[src/rtl/mem_stage_if.sv]
// Bundle between the EXE/MEM register, the memory stage and the MEM/WB register.
// The upstream side (master) drives the *_In signals and obeys Ready.
interface mem_stage_if;
  logic        WB_En_In;
  logic        Mem_R_En_In;
  logic        Mem_W_En_In;
  logic [3:0]  Dest_In;
  logic [31:0] ALU_Res_In;
  logic [31:0] Val_Rm_In;
  logic        Ready;
  logic        WB_En_Out;
  logic        Mem_R_En_Out;
  logic [3:0]  Dest_Out;
  logic [31:0] ALU_Res_Out;
  logic [31:0] Mem_Data_Out;

  modport master (
    output WB_En_In, Mem_R_En_In, Mem_W_En_In, Dest_In, ALU_Res_In, Val_Rm_In,
    input  Ready, WB_En_Out, Mem_R_En_Out, Dest_Out, ALU_Res_Out, Mem_Data_Out
  );

  modport slave (
    input  WB_En_In, Mem_R_En_In, Mem_W_En_In, Dest_In, ALU_Res_In, Val_Rm_In,
    output Ready, WB_En_Out, Mem_R_En_Out, Dest_Out, ALU_Res_Out, Mem_Data_Out
  );
endinterface

[src/rtl/mem_stage.sv]
// Pipeline memory stage: word loads/stores on a fixed-latency data memory,
// stalling upstream via Ready, and registering the MEM/WB bundle.
module mem_stage #(
  parameter int DEPTH     = 64,
  parameter int BASE_ADDR = 1024,
  parameter int LATENCY   = 3
) (
  input  logic       clk,
  input  logic       rst,
  mem_stage_if.slave bus
);
  localparam int AW = $clog2(DEPTH);
  localparam int CW = (LATENCY > 1) ? $clog2(LATENCY) : 1;
  localparam logic [CW-1:0] CNT_INIT = CW'(LATENCY - 1);

  typedef enum logic [1:0] {IDLE, WAIT, DONE} state_t;

  state_t        state_q, state_d;
  logic [CW-1:0] counter_q, counter_d;
  logic          wb_en_q, wb_en_d;
  logic          mem_r_en_q, mem_r_en_d;
  logic [3:0]    dest_q, dest_d;
  logic [31:0]   alu_res_q, alu_res_d;
  logic [31:0]   mem_data_q, mem_data_d;
  logic [31:0]   mem_q [DEPTH];

  logic          req;
  logic          ready;
  logic          wr_en;
  logic [AW-1:0] idx;

  assign req = bus.Mem_R_En_In | bus.Mem_W_En_In;
  // Byte offset from the base, word-aligned, wrapping modulo DEPTH.
  assign idx = AW'((bus.ALU_Res_In - 32'(BASE_ADDR)) >> 2);

  always_comb begin
    state_d    = state_q;
    counter_d  = counter_q;
    wb_en_d    = wb_en_q;
    mem_r_en_d = mem_r_en_q;
    dest_d     = dest_q;
    alu_res_d  = alu_res_q;
    mem_data_d = mem_data_q;
    ready      = 1'b0;
    wr_en      = 1'b0;
    case (state_q)
      IDLE: begin
        if (!req) begin
          ready      = 1'b1;
          wb_en_d    = bus.WB_En_In;
          mem_r_en_d = bus.Mem_R_En_In;
          dest_d     = bus.Dest_In;
          alu_res_d  = bus.ALU_Res_In;
          mem_data_d = '0;
        end else begin
          counter_d = CNT_INIT;
          state_d   = (LATENCY == 1) ? DONE : WAIT;
        end
      end
      WAIT: begin
        counter_d = counter_q - CW'(1);
        if (counter_q == CW'(1)) state_d = DONE;
      end
      DONE: begin
        // Read sees the pre-write word when load and store coincide.
        ready      = 1'b1;
        wr_en      = bus.Mem_W_En_In;
        wb_en_d    = bus.WB_En_In;
        mem_r_en_d = bus.Mem_R_En_In;
        dest_d     = bus.Dest_In;
        alu_res_d  = bus.ALU_Res_In;
        mem_data_d = bus.Mem_R_En_In ? mem_q[idx] : '0;
        state_d    = IDLE;
      end
      default: state_d = IDLE;
    endcase
  end

  always_ff @(posedge clk or negedge rst) begin
    if (!rst) begin
      state_q    <= IDLE;
      counter_q  <= '0;
      wb_en_q    <= 1'b0;
      mem_r_en_q <= 1'b0;
      dest_q     <= '0;
      alu_res_q  <= '0;
      mem_data_q <= '0;
    end else begin
      state_q    <= state_d;
      counter_q  <= counter_d;
      wb_en_q    <= wb_en_d;
      mem_r_en_q <= mem_r_en_d;
      dest_q     <= dest_d;
      alu_res_q  <= alu_res_d;
      mem_data_q <= mem_data_d;
    end
  end

  always_ff @(posedge clk) begin
    if (wr_en) mem_q[idx] <= bus.Val_Rm_In;
  end

  assign bus.Ready        = ready;
  assign bus.WB_En_Out    = wb_en_q;
  assign bus.Mem_R_En_Out = mem_r_en_q;
  assign bus.Dest_Out     = dest_q;
  assign bus.ALU_Res_Out  = alu_res_q;
  assign bus.Mem_Data_Out = mem_data_q;
endmodule
[src/flat_wrapper.sv]
// flat-port wrapper written by rule: the top's interface ports become plain ports
module mem_stage_flat 
#(
  parameter int DEPTH     = 64,
  parameter int BASE_ADDR = 1024,
  parameter int LATENCY   = 3
)
  (clk, rst, bus_WB_En_In, bus_Mem_R_En_In, bus_Mem_W_En_In, bus_Dest_In, bus_ALU_Res_In, bus_Val_Rm_In, bus_Ready, bus_WB_En_Out, bus_Mem_R_En_Out, bus_Dest_Out, bus_ALU_Res_Out, bus_Mem_Data_Out);
  mem_stage_if bus_i ();
  input  logic clk;
  input  logic rst;
  input wire logic [$bits(bus_i.WB_En_In)-1:0] bus_WB_En_In;
  input wire logic [$bits(bus_i.Mem_R_En_In)-1:0] bus_Mem_R_En_In;
  input wire logic [$bits(bus_i.Mem_W_En_In)-1:0] bus_Mem_W_En_In;
  input wire logic [$bits(bus_i.Dest_In)-1:0] bus_Dest_In;
  input wire logic [$bits(bus_i.ALU_Res_In)-1:0] bus_ALU_Res_In;
  input wire logic [$bits(bus_i.Val_Rm_In)-1:0] bus_Val_Rm_In;
  output wire logic [$bits(bus_i.Ready)-1:0] bus_Ready;
  output wire logic [$bits(bus_i.WB_En_Out)-1:0] bus_WB_En_Out;
  output wire logic [$bits(bus_i.Mem_R_En_Out)-1:0] bus_Mem_R_En_Out;
  output wire logic [$bits(bus_i.Dest_Out)-1:0] bus_Dest_Out;
  output wire logic [$bits(bus_i.ALU_Res_Out)-1:0] bus_ALU_Res_Out;
  output wire logic [$bits(bus_i.Mem_Data_Out)-1:0] bus_Mem_Data_Out;
  assign bus_i.WB_En_In = bus_WB_En_In;
  assign bus_i.Mem_R_En_In = bus_Mem_R_En_In;
  assign bus_i.Mem_W_En_In = bus_Mem_W_En_In;
  assign bus_i.Dest_In = bus_Dest_In;
  assign bus_i.ALU_Res_In = bus_ALU_Res_In;
  assign bus_i.Val_Rm_In = bus_Val_Rm_In;
  assign bus_Ready = bus_i.Ready;
  assign bus_WB_En_Out = bus_i.WB_En_Out;
  assign bus_Mem_R_En_Out = bus_i.Mem_R_En_Out;
  assign bus_Dest_Out = bus_i.Dest_Out;
  assign bus_ALU_Res_Out = bus_i.ALU_Res_Out;
  assign bus_Mem_Data_Out = bus_i.Mem_Data_Out;
  mem_stage #(.DEPTH(DEPTH), .BASE_ADDR(BASE_ADDR), .LATENCY(LATENCY)) u_core (.clk(clk), .rst(rst), .bus(bus_i));
endmodule
[config.mk]
export PLATFORM = ihp-sg13g2
export DESIGN_NAME = mem_stage_flat
export DESIGN_NICKNAME = d
export VERILOG_FILES = /design/src/rtl/mem_stage_if.sv /design/src/rtl/mem_stage.sv /design/src/flat_wrapper.sv
export SDC_FILE = /design/constraint.sdc
export NUM_CORES = 2
export LEC_CHECK = 0
export ABC_AREA = 1
export BUFFER_PORTS_ARGS = -buffer_cell sg13g2_buf_2
export CAP_MARGIN = 20
export CORE_AREA = 18 18 508 1000
export DETAILED_ROUTE_END_ITERATION = 12
export DIE_AREA = 0 0 526 1018
export GPL_TIMING_DRIVEN = 0
export PLACE_DENSITY = 0.55
export RECOVER_POWER = 100
export REMOVE_ABC_BUFFERS = 1
export SYNTH_ARGS = -nofsm -noshare
export SYNTH_HDL_FRONTEND = slang
export SYNTH_SLANG_ARGS = --single-unit
[constraint.sdc]
create_clock -name clk -period 1.5 [get_ports clk]
set_clock_uncertainty 0.05 [all_clocks]
set_input_delay 0.15 -clock clk [delete_from_list [all_inputs] [get_ports clk]]
set_output_delay 0.15 -clock clk [all_outputs]
set_load 0.1 [all_outputs]
==> run metrics <==
status complete, but fails checks; failing checks negative setup slack; largest family of logic cells by synthesized area simple AND/OR/NAND/NOR gates; worst-path maximum fanout 8; cell area power density 597.8 mW/mm²; die extent in x 526 µm; setup violators final 1,771; WP data arrival 2160 ps; leakage 16,330 nW; mux cell area share after synthesis 0.2944%; FF-to-FF Start u_core.state_q[0]; Worst-Margin Slew 545.8 ps; slew margin rel. 78.23%; Hold Path Origin u_core.mem_q[30][18]; Worst-path clk slew 20 ps; Post-Place Setup Slack -5873 ps; WS Path Type in -> reg; RePlAce Congestion 0.4586; tap cells 0; cell count after synthesis 11,904; final WL 605,900 µm; # fillers 26,976; Yosys cell types 26; first-pass GRT wire length 806,900 µm; storage element area 0.1040 mm²; area delta synth->final 28.60%; CTS Buf Count 339; VDD IR max 29,390 µV; minimum clock period 1875 ps; routed wl Metal4 51,770 µm; clock latency on the worst-skew pair 480 ps; final hold vios 0; hold_ws 234.1 ps; post-synthesis area per instance 16.05 µm²; Max Slew Vio Count 0; Max Cap Viol 0; GR Overflow Total 0; endpoint class of the critical path flip-flop; vias in the first global route 86,486; Syn. warnings 1; slowest stage delay, CP 200 ps; die extent in y 1018 µm; most frequent CP cell buf_4; Max H-tree Level 6; ys flop type dfrbpq_1; most frequent cells in the layout 4,821 x nand2_1, 2,121 x dfrbpq_1, 2,064 x o21ai_1; DP HPWL 457,100 µm; CTS tree built; final worst path period share 125.0%; final non-filler cell total 15,619; all-layer global routing usage 13.89%; setup ws final -375.2 ps; required time of the critical path 1790 ps; max-fanout violation count 0; share of cells above drive strength 1 13.66%; Netlist Area Pre-Place 0.1910 mm²; post-route ant nets 0; Max Fclk 533.3 MHz; WL per Instance 38.79 µm; Multi-input gate area 0.06994 mm²; post-synthesis compound-gate area fraction 9.843%; Port Buffers 143; Initial Util 39.85%; vias 94,685; Core Footprint 0.4793 mm²; DR WL Metal3 260,600 µm; DIE AREA 0.5355 mm²; drt pass-1 iters 5; pin count of the biggest net entering global routing 9; final design utilization 51.25%; commonest non-fill, non-tap cell in the layout nand2_1; Clock Sinks 2,122; critical path buffer and inverter count 11; HP Class reg -> reg; Nets 15,633; simple-gate area share of the yosys netlist 25.85%; CP Launch Type primary input; post-synthesis sequential area ratio 54.42%; initial antenna violation count 10; DRC 0; placed insts 14,664; placement row count 259; CTS Buffer Depth 4; I/O Pins 144; Clock Tree Root buf_16; xor/xnor share of the synthesized area 0.007598%; Worst path slowest cell nor3_2; 1st-iter DRT viols 7,699; critical path cell sequence buf_2 -> inv_1 -> nor3_2 -> buf_8 -> buf_4 -> buf_4 -> buf_4 -> buf_4 -> nand2_2 -> buf_2 -> buf_8 -> buf_8 -> buf_1 -> o21ai_1; Via density 6.062; unrepaired setup endpoints after global routing yes; Critical path origin bus_ALU_Res_In[6]; post-synthesis sequential element count 2,122; WL Metal2 292,300 µm; critical path's top delay family buffers and inverters
-- sequential cells by signal, indices dropped and copies added (netlist names) --
name	flops
u_core.mem_q	2048
u_core.counter_q	2
u_core.bus.WB_En_Out	1
u_core.bus.Dest_Out	4
u_core.bus.Mem_R_En_Out	1
u_core.bus.ALU_Res_Out	32
u_core.bus.Mem_Data_Out	32
u_core.state_q	2
-- path summary, 6_finish.rpt --
kind,endpoint,slack [ps],cells after the start
min in group asynchronous,u_core.bus.Mem_Data_Out[7],470,2
worst min-delay path,u_core.mem_q[30][18],230,2
worst max register to register,u_core.mem_q[28][17],-170,13
worst max-delay path,u_core.mem_q[19][20],-380,14
worst min register to register,u_core.mem_q[30][18],230,2
max in group asynchronous,u_core.bus.ALU_Res_Out[16],310,5
-- through the flow --
step / cell area (µm²) / setup TNS (ps) / power (mW)
final: 245700 / -228020 / 146.9
after global routing: 245600 / -170710 / 149.3
after global placement: 189200 / - / 87.66
after floorplan: 187900 / -4717950 / 85.28
after detailed placement: 201100 / -8968000 / 88.63
after CTS: 232800 / -174510 / 146.0
-- power by group --
part           total [mW]  internal (mW)  switching, mW
sequential           80.4           79.7          0.687
clock                57.6           38.1           19.5
combinational        8.87           2.45           6.41
-- cell type report --
class | count | share of cell area, %
Tie cell | 2048 | 6.050
Clock buffer | 394 | 7.275
Inverter | 58 | 0.1558
Timing Repair Buffer | 2340 | 15.72
Sequential cell | 2122 | 42.32
Antenna cell | 6 | 0.01329
Multi-Input combinational cell | 8651 | 28.47
-- per-layer routing --
layer | part of all wire [%] | track usage [%]
Metal5 | 0.21 | 0.02437
Metal4 | 8.5 | 1.682
Metal3 | 43 | 21.90
Metal2 | 48 | 33.13
-- synthesized netlist by cell type, types with 4 or more instances --
master,count,area [µm²]
inv_1,52,283.0
nor2_1,586,4253
nand2_1,5054,36680
nor2_2,4,43.55
buf_2,120,1089
dfrbpq_1,2122,104000
nand2_2,75,816.5
nor3_1,7,63.50
mux2_1,31,562.5
o21ai_1,2064,18720
buf_1,230,1669
a21oi_1,6,54.43
buf_4,238,3455
nor3_2,7,114.3
buf_16,15,680.4
nand3_1,804,7294
buf_8,469,11060
nor2b_2,6,76.20
nor2b_1,4,36.29
-- cells by family after synthesis --
| family | after synthesis |
|---|---|
| flops | 2122 |
| compound gates | 2072 |
| xor+xnor | 1 |
| mux | 31 |
| simple gates | 6547 |
| other cells | 1 |
| buf+inv | 1130 |
-- worst min-delay path: cells and delay by family, from the launching register on --
| family | cells | cell delay (ps) |
|---|---|---|
| AOI/OAI and AO/OA | 1 | 30 |
| DFF | 1 | 180 |
| and+or+nand+nor | 1 | 40 |
-- repair_timing --
action                                 in CTS  in global routing
setup endpoints to repair                2088               1924
gates cloned                                0                  0
endpoints found under the hold margin     111                  3
pin swaps                                  50                 97
gates resized for setup                  1851               1143
setup buffers                             235                295
hold buffers                               94                  3
Note: power is estimated with default switching activity, not from simulation.
